`src/rtl/pc_unit.sv`:
```
// Program-counter unit: byte-wise PCL/PCH loads, increment, relative branch with page-cross fixup.
// Latency: every command lands in pc_out one enabled cycle later; a page-crossing branch needs one more enabled cycle.
// Backpressure: busy is high during the fixup cycle and the control unit must stall. cpu_en low freezes all state.
//
// Optional feature macro: PC_TRACE_EN (adds a jump-trace ring buffer).
//
// Ports:
//   clk, reset          rising-edge clock, synchronous active-high reset
//   cpu_en              clock enable; all state holds when low
//   wd0, wd1            write data (ALU result, memory read data)
//   pcl_src, pch_src    byte source selects (0 = wd0, 1 = wd1)
//   pcl_write/pch_write byte loads
//   pc_inc              increment the full PC
//   br_take, br_off     relative branch, signed 8-bit offset
//   pc_out              registered PC
//   busy, fix_dir       fixup in progress; direction (1 = PCH decrements)
//   trace_idx/pc/cnt    (PC_TRACE_EN only) trace read index, entry, valid count
module pc_unit #(
  parameter int          ADDR_W      = 16,
  parameter logic [15:0] RESET_PC    = 16'h0000,
  parameter int          TRACE_DEPTH = 4
) (
  input  logic                           clk,
  input  logic                           reset,
  input  logic                           cpu_en,
  input  logic [7:0]                     wd0,
  input  logic [7:0]                     wd1,
  input  logic                           pcl_src,
  input  logic                           pch_src,
  input  logic                           pcl_write,
  input  logic                           pch_write,
  input  logic                           pc_inc,
  input  logic                           br_take,
  input  logic [7:0]                     br_off,
`ifdef PC_TRACE_EN
  input  logic [$clog2(TRACE_DEPTH)-1:0] trace_idx,
  output logic [ADDR_W-1:0]              trace_pc,
  output logic [$clog2(TRACE_DEPTH):0]   trace_cnt,
`endif
  output logic [ADDR_W-1:0]              pc_out,
  output logic                           busy,
  output logic                           fix_dir
);

  localparam int                PCH_W   = ADDR_W - 8;
  localparam logic [ADDR_W-1:0] RST_PC  = RESET_PC[ADDR_W-1:0];
  localparam logic [ADDR_W-1:0] PC_ONE  = {{(ADDR_W-1){1'b0}}, 1'b1};
  localparam logic [PCH_W-1:0]  PCH_ONE = {{(PCH_W-1){1'b0}}, 1'b1};

  typedef enum logic {IDLE, FIXUP} state_t;

  state_t            state_q, state_d;
  logic [ADDR_W-1:0] pc_q, pc_d;
  logic              fix_q, fix_d;
  logic              push;
  logic [8:0]        sum9;
  logic [7:0]        sel_l, sel_h;

  always_ff @(posedge clk) begin
    if (reset) begin
      state_q <= IDLE;
      pc_q    <= RST_PC;
      fix_q   <= 1'b0;
    end else begin
      state_q <= state_d;
      pc_q    <= pc_d;
      fix_q   <= fix_d;
    end
  end

  always_comb begin
    state_d = state_q;
    pc_d    = pc_q;
    fix_d   = fix_q;
    push    = 1'b0;
    sum9    = {1'b0, pc_q[7:0]} + {1'b0, br_off};
    sel_l   = pcl_src ? wd1 : wd0;
    sel_h   = pch_src ? wd1 : wd0;
    if (cpu_en) begin
      case (state_q)
        IDLE: begin
          if (pc_inc) begin
            pc_d = pc_q + PC_ONE;
          end else if (br_take) begin
            pc_d[7:0] = sum9[7:0];
            push      = 1'b1;
            // Carry out of PCL disagreeing with the offset sign means the
            // target lies on the neighbouring page.
            if (sum9[8] ^ br_off[7]) begin
              state_d = FIXUP;
              fix_d   = br_off[7];
            end
          end else begin
            if (pcl_write) pc_d[7:0] = sel_l;
            if (pch_write) pc_d[ADDR_W-1:8] = sel_h[PCH_W-1:0];
            push = pcl_write | pch_write;
          end
        end
        FIXUP: begin
          pc_d[ADDR_W-1:8] = fix_q ? (pc_q[ADDR_W-1:8] - PCH_ONE)
                                   : (pc_q[ADDR_W-1:8] + PCH_ONE);
          state_d = IDLE;
        end
        default: state_d = IDLE;
      endcase
    end
  end

  assign pc_out  = pc_q;
  assign busy    = (state_q == FIXUP);
  assign fix_dir = fix_q;

`ifdef PC_TRACE_EN
  localparam int              TW      = $clog2(TRACE_DEPTH);
  localparam logic [TW:0]     DEPTH_C = (TW+1)'(TRACE_DEPTH);
  localparam logic [TW-1:0]   PTR_ONE = TW'(1);

  logic [ADDR_W-1:0] tbuf [TRACE_DEPTH];
  logic [TW-1:0]     wptr;
  logic [TW:0]       cnt;
  logic [TW-1:0]     rptr;

  always_ff @(posedge clk) begin
    if (reset) begin
      wptr <= '0;
      cnt  <= '0;
    end else if (push) begin
      wptr <= wptr + PTR_ONE;
      if (cnt != DEPTH_C) cnt <= cnt + 1'b1;
    end
  end

  // Storage needs no reset: entries beyond cnt are masked on read.
  always_ff @(posedge clk) begin
    if (!reset && push) tbuf[wptr] <= pc_q;
  end

  // Newest entry sits just behind the write pointer.
  assign rptr      = wptr - PTR_ONE - trace_idx;
  assign trace_pc  = ({1'b0, trace_idx} < cnt) ? tbuf[rptr] : '0;
  assign trace_cnt = cnt;
`endif

endmodule
```
`config.mk`:
```
export PLATFORM = asap7
export DESIGN_NAME = pc_unit
export DESIGN_NICKNAME = d
export VERILOG_FILES = /design/src/rtl/pc_unit.sv
export SDC_FILE = /design/constraint.sdc
export NUM_CORES = 1
export LEC_CHECK = 0
export BUFFER_PORTS_ARGS = -buffer_cell BUFx2_ASAP7_75t_R
export CORE_UTILIZATION = 40
export CORNER = TC
export CTS_BUF_LIST = BUFx2_ASAP7_75t_R
export DETAILED_ROUTE_END_ITERATION = 16
export PLACE_DENSITY_LB_ADDON = 0.1
export SLEW_MARGIN = 20
export SYNTH_ARGS = -nofsm -noshare
export SYNTH_HDL_FRONTEND = slang
export SYNTH_SLANG_ARGS = --single-unit
```
`constraint.sdc`:
```
# times in ps, capacitances in fF
create_clock -name clk -period 660 [get_ports clk]
set_input_delay 66 -clock clk [delete_from_list [all_inputs] [get_ports clk]]
set_output_delay 66 -clock clk [all_outputs]
set_load 1 [all_outputs]
```
==> results.toml, run 1 <==
[synth]
syn_inst = 290
ys_types = 36
synth_nets = 325
synth.top_cells.by_count = "INVx1 (38), AO21x1 (35), AND2x2 (21), XNOR2x2 (20)"
ys_seq_area_share_pct = 16.4
synth-seq-cells = 18
synth_top_area_share_pct = 16.4
yosysMostFrequentCell = "INVx1"
synthTopCellsByArea = "DFFHQNx1 (16%), XNOR2x2 (10%), AO21x1 (9.6%)"
yosysWarnings = 1
synthArstFlopShare_pct = 0
ys.flop_type = "DFFHQNx1"
synth_area_sq_um = 31.9
synth_area_leader_cell = "DFFHQNx1"
avgSynthCellArea_sq_um = 0.110

[pwr]
max-vdd-ir-drop_uv = 717
p_leak_nw = 29.3
cellPowerDensity_nw_per_um2 = 3070

[floorplanning]
start_util_pct = 41.7
die_area_sq_um = 120
io_pins = 51
die_width_microns = 10.9
die_y_microns = 10.9
row_count = 32
core_sq_um = 76.5

[sta]
slew_headroom_pct = 63.0
final-setup-viol-count = 0
drv_slew = 0
finalCritPeriodShare_pct = 62.7
rsz0062_at_grt = "no"
finalCriticalPeriod_ps = 414
holdWs_ps = 46.4
max_freq_mhz = 2420
worst_slew_pin_slew_ps = 118
hold_violations = 0
clock_skew_ps = 3.73
finalSetupTns_ps = 0

[worst_setup_path]
cp_max_fo = 8
cp_data_required_time_ps = 694
startpoint_type = "register"
r2r-start = "pc_out[2]"
critPathCaptureType = "register"
cp.arrival_ps = 447
startpoint = "pc_out[2]"
worst-setup-path-type = "reg2reg"
r2r_setup_slack_ps = 246

[clock_network]
numClockSinks = 18
cts_buffer_depth = 2
cts_setup_buffers = 0
ctsResizeCount = 0
cts-buffers-inserted = 3
postCtsHoldBufs = 0
path_clk_slew_ps = 37
h-tree-depth = 1
clock_latency_ps = 48
cts_tree = "built"
ctsRootBufferMaster = "BUFx2"

[hold_path]
hp-start = "reset"
hold_class = "in2reg"

[placement]
dp_hpwl_microns = 597
port-buffer-count = 50
routabilityCongestion = 0.522

[flow_run]
max_cap_viol_count = 0

[route]
ant_nets = 0
drt_pass1_iterations = 6
drc = 0
routed_via_density = 6.96
vias = 2713
drtIter0Drc = 66
finalWirelength_microns = 761
wl_per_cell_microns = 1.95

[cells_and_area]
layout.nets = 362
layout-drive-gt1-share_pct = 41.4
area_delta_synth_final_pct = 12.6
multi_input_area_sq_um = 23.1
final-seq-area_sq_um = 5.25
num-fill-cells = 452
n_antenna_cell = 0

[global_route]
grt_pass1_vias = 2568
overflow = 0
track_usage_pct = 7.75
grt_pass1_wl_microns = 1230
grt_max_degree = 23

[status]
status = "complete, no violations"
report_power, final:
group / leakage [nW] / switching (W) / total [W] / internal [W]
Clock: 0.256 / 0.0000118 / 0.0000169 / 0.00000513
Sequential: 4.03 / 0.00000539 / 0.0000408 / 0.0000354
Combinational: 25.0 / 0.0000232 / 0.0000526 / 0.0000293
Total: 29.3 / 0.0000404 / 0.000110 / 0.0000698
sequential cells by signal (all words and copies together) (netlist names):
register,count
fix_dir,1
pc_out,16
busy,1
worst max-delay path, cell delays in order, from the launching register on:
cell and delay, ps:
DFFHQNx1 81, OR5x2 68, OR5x1 69, OR3x1 48, OR5x1 50, AO221x1 30
OA211x2 38, AOI211x1 15
cells in the final DEF (no fill, tap or decap), types with 9 or more instances in the layout:
cell type  Yosys  routed
BUFx2         10      53
INVx1         38      38
AO21x1        35      35
AND2x2        21      21
XNOR2x2       20      20
OA211x2       18      18
DFFHQNx1      18      18
NAND2x1       16      16
OR3x1         14      14
OA21x2        12      12
AND3x1         9       9
OAI21x1        9       9
AND4x1         9       9
path summary, 6_finish.rpt:
path / endpoint / cells after the start
worst min-delay path: pc_out[7] / 2
worst max-delay path: pc_out[14] / 7
worst max register to register: pc_out[14] / 7
worst min register to register: pc_out[14] / 1
routing by layer:
layer | wire [microns] | track usage [%]
M2 | 338 | 19.9
M3 | 341 | 14.0
M4 | 61 | 2.06
M5 | 19 | 1.66
M6 | 0 | 0
M7 | 0 | 0
area by class of cell:
type | count | area share, %
Inverter | 40 | 4.95
Multi-Input combinational cell | 214 | 64.3
Clock inverter | 1 | 0.162
Clock buffer | 3 | 0.609
Sequential cell | 18 | 14.6
Timing Repair Buffer | 50 | 10.1
Tap cell | 64 | 5.19
stage by stage:
stage | util, % | total power (W) | area, sq um | instances | setup slack [ps]
after floorplan | - | 0.0000856 | 31.9 | 290 | 271
after global placement | 46.6 | 0.0000947 | 35.6 | 386 | 258
after global routing | 47.0 | 0.000114 | 35.9 | 390 | 236
final | 47.0 | 0.000110 | 35.9 | 390 | 246
after CTS | 47.0 | 0.000110 | 35.9 | 390 | 249
after detailed placement | 46.6 | 0.0000947 | 35.6 | 386 | 255
cells by family after synthesis:
kind of cell | Yosys count | synth area share, %
simple gates | 92 | 26.6
fa+ha+maj | 4 | 2.15
flops | 18 | 16.4
buf+inv | 58 | 11.1
compound gates | 97 | 33.1
xor+xnor | 21 | 10.6
Power figures use the tool's default switching activity.
==> run 2: changes to the inputs <==
--- a/config.mk
+++ b/config.mk
@@ -5,6 +5,7 @@
 export SDC_FILE = /design/constraint.sdc
 export NUM_CORES = 1
 export LEC_CHECK = 0
+export ABC_AREA = 1
 export BUFFER_PORTS_ARGS = -buffer_cell BUFx2_ASAP7_75t_R
 export CORE_UTILIZATION = 40
 export CORNER = TC
==> constraint.sdc (replaced) <==
# times in ps, capacitances in fF
create_clock -name clk -period 428 [get_ports clk]
set_input_delay 42.8 -clock clk [delete_from_list [all_inputs] [get_ports clk]]
set_output_delay 42.8 -clock clk [all_outputs]
set_load 1 [all_outputs]
==> results.toml, run 2 <==
[status]
status = "complete, no violations"

[sta]
worst_slew_pin_slew_ps = 134
rsz0062_at_grt = "no"
finalSetupTns_ps = 0
clock_skew_ps = 3.96
finalCritPeriodShare_pct = 76.4
drv_slew = 0
max_freq_mhz = 3060
final-setup-viol-count = 0
hold_violations = 0
slew_headroom_pct = 58.2
finalCriticalPeriod_ps = 327

[route]
drc = 0
finalWirelength_microns = 841
vias = 2918
routed_via_density = 6.41
wl_m3_microns = 370
top_layer_used = "M5"
wl_per_cell_microns = 1.85
drt_pass1_iterations = 3
drtIter0Drc = 32
dr_wl_m4_microns = 57
wl_m2_microns = 390
ant_nets = 0

[synth]
synth-seq-cells = 18
ys.flop_type = "DFFHQNx1"
yosysWarnings = 1
syn_inst = 348
synth_area_sq_um = 37.7
synth_nets = 383
synthTopCellsByArea = "DFFHQNx1 (14%), AOI21x1 (9.9%), OA21x2 (9.2%)"
synth_area_leader_cell = "DFFHQNx1"
synth_top_area_share_pct = 13.9
ys_types = 37
ys_seq_area_share_pct = 13.9
yosysMostFrequentCell = "INVx1"
synthArstFlopShare_pct = 0
avgSynthCellArea_sq_um = 0.108
synth.top_cells.by_count = "INVx1 (46), AO21x1 (38), OA21x2 (34), AOI21x1 (32), NOR2x1 (30)"

[worst_setup_path]
ff2ff_path_depth = 10
crit_chain = "INVx1 -> FAx1 -> INVx1 -> NAND2x1 -> AOI21x1 -> NAND2x2 -> AOI21x1 -> OAI21x1 -> OAI21x1 -> AOI21x1"
cpMostUsedCell = "AOI21x1"
startpoint_type = "register"
cp.arrival_ps = 364
worst-setup-path-type = "reg2reg"
crit_slowest_cell = "DFFHQNx1"
cp_data_required_time_ps = 465
cp_max_fo = 5
slowest_delay_ps = 79
critPathCaptureType = "register"

[cells_and_area]
stdcell_count = 455
layout.nets = 421
layout-drive-gt1-share_pct = 36.6
most-common-layout-cells = "BUFx2 (53), INVx1 (46), AO21x1 (38)"
post-route-util_pct = 46.2
largest_reg_flops = 16
design_area_sq_um = 42.2
final_common_cell = "BUFx2"
n_antenna_cell = 0
area_delta_synth_final_pct = 11.9
num-fill-cells = 528

[pwr]
max-vdd-ir-drop_uv = 1090
cellPowerDensity_nw_per_um2 = 4240
p_leak_nw = 33.8
total_power_w = 0.000179

[floorplanning]
die_y_microns = 11.7
start_util_pct = 41.3
core_sq_um = 91.3
die_width_microns = 11.7
row_count = 35
io_pins = 51
die_area_sq_um = 137

[hold_path]
holdPathStages = 4
hold_class = "in2reg"

[clock_network]
clock_latency_ps = 48
ctsRootBufferMaster = "BUFx2"
cts-buffers-inserted = 3
ctsResizeCount = 0
cts_tree = "built"
cts_buffer_depth = 2
cts_setup_buffers = 0
path_clk_slew_ps = 37
postCtsHoldBufs = 0
h-tree-depth = 1
numClockSinks = 18

[global_route]
track_usage_pct = 7.63
overflow = 0
grt_max_degree = 19
grt_pass1_wl_microns = 1360
grt_pass1_vias = 2822

[flow_run]
max_cap_viol_count = 0

[placement]
place_inst = 451
port-buffer-count = 50
routabilityCongestion = 0.553
placed_cell_area_sq_um = 41.9
dp_hpwl_microns = 696
run 2: layout make-up:
type                    instances  area (sq um)  area share (%)
inverters                      56          2.64            6.25
well taps                      70          2.04            4.84
clock inverters                 1        0.0583           0.138
clock buffers                   3         0.219           0.518
flip-flops and latches         18          5.25            12.4
repair buffers                 52          3.82            9.05
multi-input cells             255          28.2            66.8
run 2: logic make-up (layout without fill, tap and decap cells):
group           count (synthesis)  count (layout)  share of synthesized area [%]
simple gates                   92              92                           24.5
fa+ha+maj                       2               2                           1.08
xor+xnor                       23              23                           9.86
flops                          18              18                           13.9
buf+inv                        75             112                           11.4
compound gates                138             138                           39.3
run 2: path summary, 6_finish.rpt:
kind                                  from          to  slack [ps]
worst min register to register  pc_out[14]  pc_out[14]          72
worst max register to register   pc_out[1]     fix_dir         101
worst min-delay path                cpu_en        busy          27
worst max-delay path             pc_out[1]     fix_dir         101
run 2: worst max-delay path: cells and delay by family, from the launching register on:
kind	cells	cell delay (ps)
AOI/OAI and AO/OA	5	88
DFF	1	79
buffers and inverters	2	66
and+or+nand+nor	2	45
adders and majority gates	1	35
run 2: per-stage QoR:
| step | setup WS [ps] | hold slack (ps) |
|---|---|---|
| floorplan | 118 | 61.5 |
| global placement | 110 | 73.0 |
| detailed placement | 105 | 74.3 |
| CTS | 102 | 25.3 |
| global route | 86.3 | 27.1 |
| finish | 101 | 27.0 |
run 2: layer usage:
metal | vias to the layer above | track usage (%)
M1 | 1199 | -
M2 | 1591 | 19.5
M3 | 103 | 13.9
M4 | 25 | 2.00
M5 | 0 | 1.67
M6 | 0 | 0
M7 | - | 0
run 2: where the power goes:
group,total (W),internal [W],switching [W]
Combinational,0.0000908,0.0000418,0.0000490
Clock,0.0000261,0.00000790,0.0000182
Sequential,0.0000621,0.0000543,0.00000785
==> run 3: changes to the inputs <==
==> constraint.sdc (replaced) <==
# times in ps, capacitances in fF
create_clock -name clk -period 290 [get_ports clk]
set_input_delay 29 -clock clk [delete_from_list [all_inputs] [get_ports clk]]
set_output_delay 29 -clock clk [all_outputs]
set_load 1 [all_outputs]
==> results.toml, run 3 (synthesized netlist as in run 2, its figures left out) <==
[status]
status = "complete, no violations"

[pwr]
p_leak_nw = 36.7
cellPowerDensity_nw_per_um2 = 6210
max-vdd-ir-drop_uv = 1680
total_power_w = 0.000272

[cells_and_area]
area_delta_synth_final_pct = 16.1
num-fill-cells = 560
layout-drive-gt1-share_pct = 39.8
layout.nets = 438
design_area_sq_um = 43.8
most-common-layout-cells = "BUFx2 (54), INVx1 (45), AO21x1 (38)"
post-route-util_pct = 47.9
final_common_cell = "BUFx2"
n_antenna_cell = 0
largest_reg_flops = 16

[sta]
finalCriticalPeriod_ps = 281
hold_violations = 0
clock_skew_ps = 3.87
drv_slew = 0
worst_slew_pin_slew_ps = 90.3
final-setup-viol-count = 0
rsz0062_at_grt = "yes"
timing.final.ws_setup_ps = 9.42
finalCritPeriodShare_pct = 96.8
slew_headroom_pct = 71.8
max_freq_mhz = 3560

[placement]
pre_cts_ws_ps = 11.8
placed_cell_area_sq_um = 43.4
routabilityCongestion = 0.557
port-buffer-count = 50
dp_hpwl_microns = 710

[worst_setup_path]
cp_data_required_time_ps = 325
critPathCaptureType = "register"
ff2ff_path_depth = 11
r2r_setup_slack_ps = 9
startpoint_type = "register"
cp.arrival_ps = 316
cp_max_fo = 5
worst-setup-path-type = "reg2reg"
r2r-start = "pc_out[1]"
r2r_end = "pc_out[9]"

[floorplanning]
die_area_sq_um = 137
row_count = 35
io_pins = 51
die_width_microns = 11.7
die_y_microns = 11.7
start_util_pct = 41.3
core_sq_um = 91.3

[clock_network]
postCtsHoldBufs = 0
h-tree-depth = 1
cts_tree = "built"
ctsRootBufferMaster = "BUFx2"
path_clk_slew_ps = 33
numClockSinks = 18
cts_buffer_depth = 2
cts-buffers-inserted = 3
clock_latency_ps = 47
ctsResizeCount = 0
cts_setup_buffers = 0

[route]
vias = 3023
drt_pass1_iterations = 2
wl_m2_microns = 378
wl_m3_microns = 384
drtIter0Drc = 63
ant_nets = 0
finalWirelength_microns = 841
drc = 0
dr_wl_m4_microns = 55
wl_per_cell_microns = 1.78
routed_via_density = 6.40

[hold_path]
hold_class = "in2reg"
min_to = "busy"
hp-start = "cpu_en"
holdPathStages = 4

[global_route]
track_usage_pct = 7.67
grt_max_degree = 19
grt_pass1_wl_microns = 1370
overflow = 0
grt_pass1_vias = 2932

[flow_run]
max_cap_viol_count = 0
-- run 3: area by class of cell --
cell class | count | area (sq um) | share of cell area [%]
multi-input combinational | 255 | 28.2 | 64.3
tap | 70 | 2.04 | 4.66
inverter | 56 | 2.65 | 6.06
timing repair buffer | 69 | 5.37 | 12.3
clock buffer | 4 | 0.292 | 0.666
sequential | 18 | 5.26 | 12.0
-- run 3: metrics by stage --
stage          hold slack (ps)  setup TNS (ps)  instances
4_1_cts                   13.9               0        471
3_5_place_dp              70.5               0        467
6_report                  15.5               0        472
3_3_place_gp              71.6               0        467
5_1_grt                   16.0           -1.71        472
2_1_floorplan             47.7               0        348
-- run 3: how the worst max path moves through the flow --
stage | endpoint | slack, ps | startpoint | depth (start not counted)
6_report | pc_out[9] | 9 | pc_out[1] | 11
5_1_grt | busy | -2 | pc_out[1] | 11
3_5_place_dp | busy | 12 | pc_out[1] | 11
4_1_cts | busy | 9 | pc_out[1] | 11
3_3_place_gp | busy | 15 | pc_out[1] | 11
2_1_floorplan | busy | 0.4 | pc_out[1] | 11
-- run 3: worst max-delay path, cell delays in order, from the launching register on --
cell and delay [ps]:
DFFHQNx2 77, BUFx3 28, NOR2x2 17, NAND3x2 15
BUFx3 24, INVx1 11, AND2x4 23, INVx2 9
OA21x2 24, OAI21x1 14, NAND2x1 12, AOI21x1 12
-- run 3: power breakdown --
part           leakage [nW]  internal [W]  total (W)  switching (W)
clock                 0.273     0.0000141  0.0000394      0.0000253
sequential             4.09     0.0000802  0.0000889     0.00000865
combinational          32.3     0.0000666   0.000144      0.0000770
-- run 3: layer usage --
metal  vias up  GRT usage [%]  share of wire (%)
M7           -              0                  0
M6           0              0                  0
M5           0           1.43                2.9
M4          25           2.29                6.5
M3         128           14.8                 46
M2        1637           18.7                 45
M1        1233              -                  -
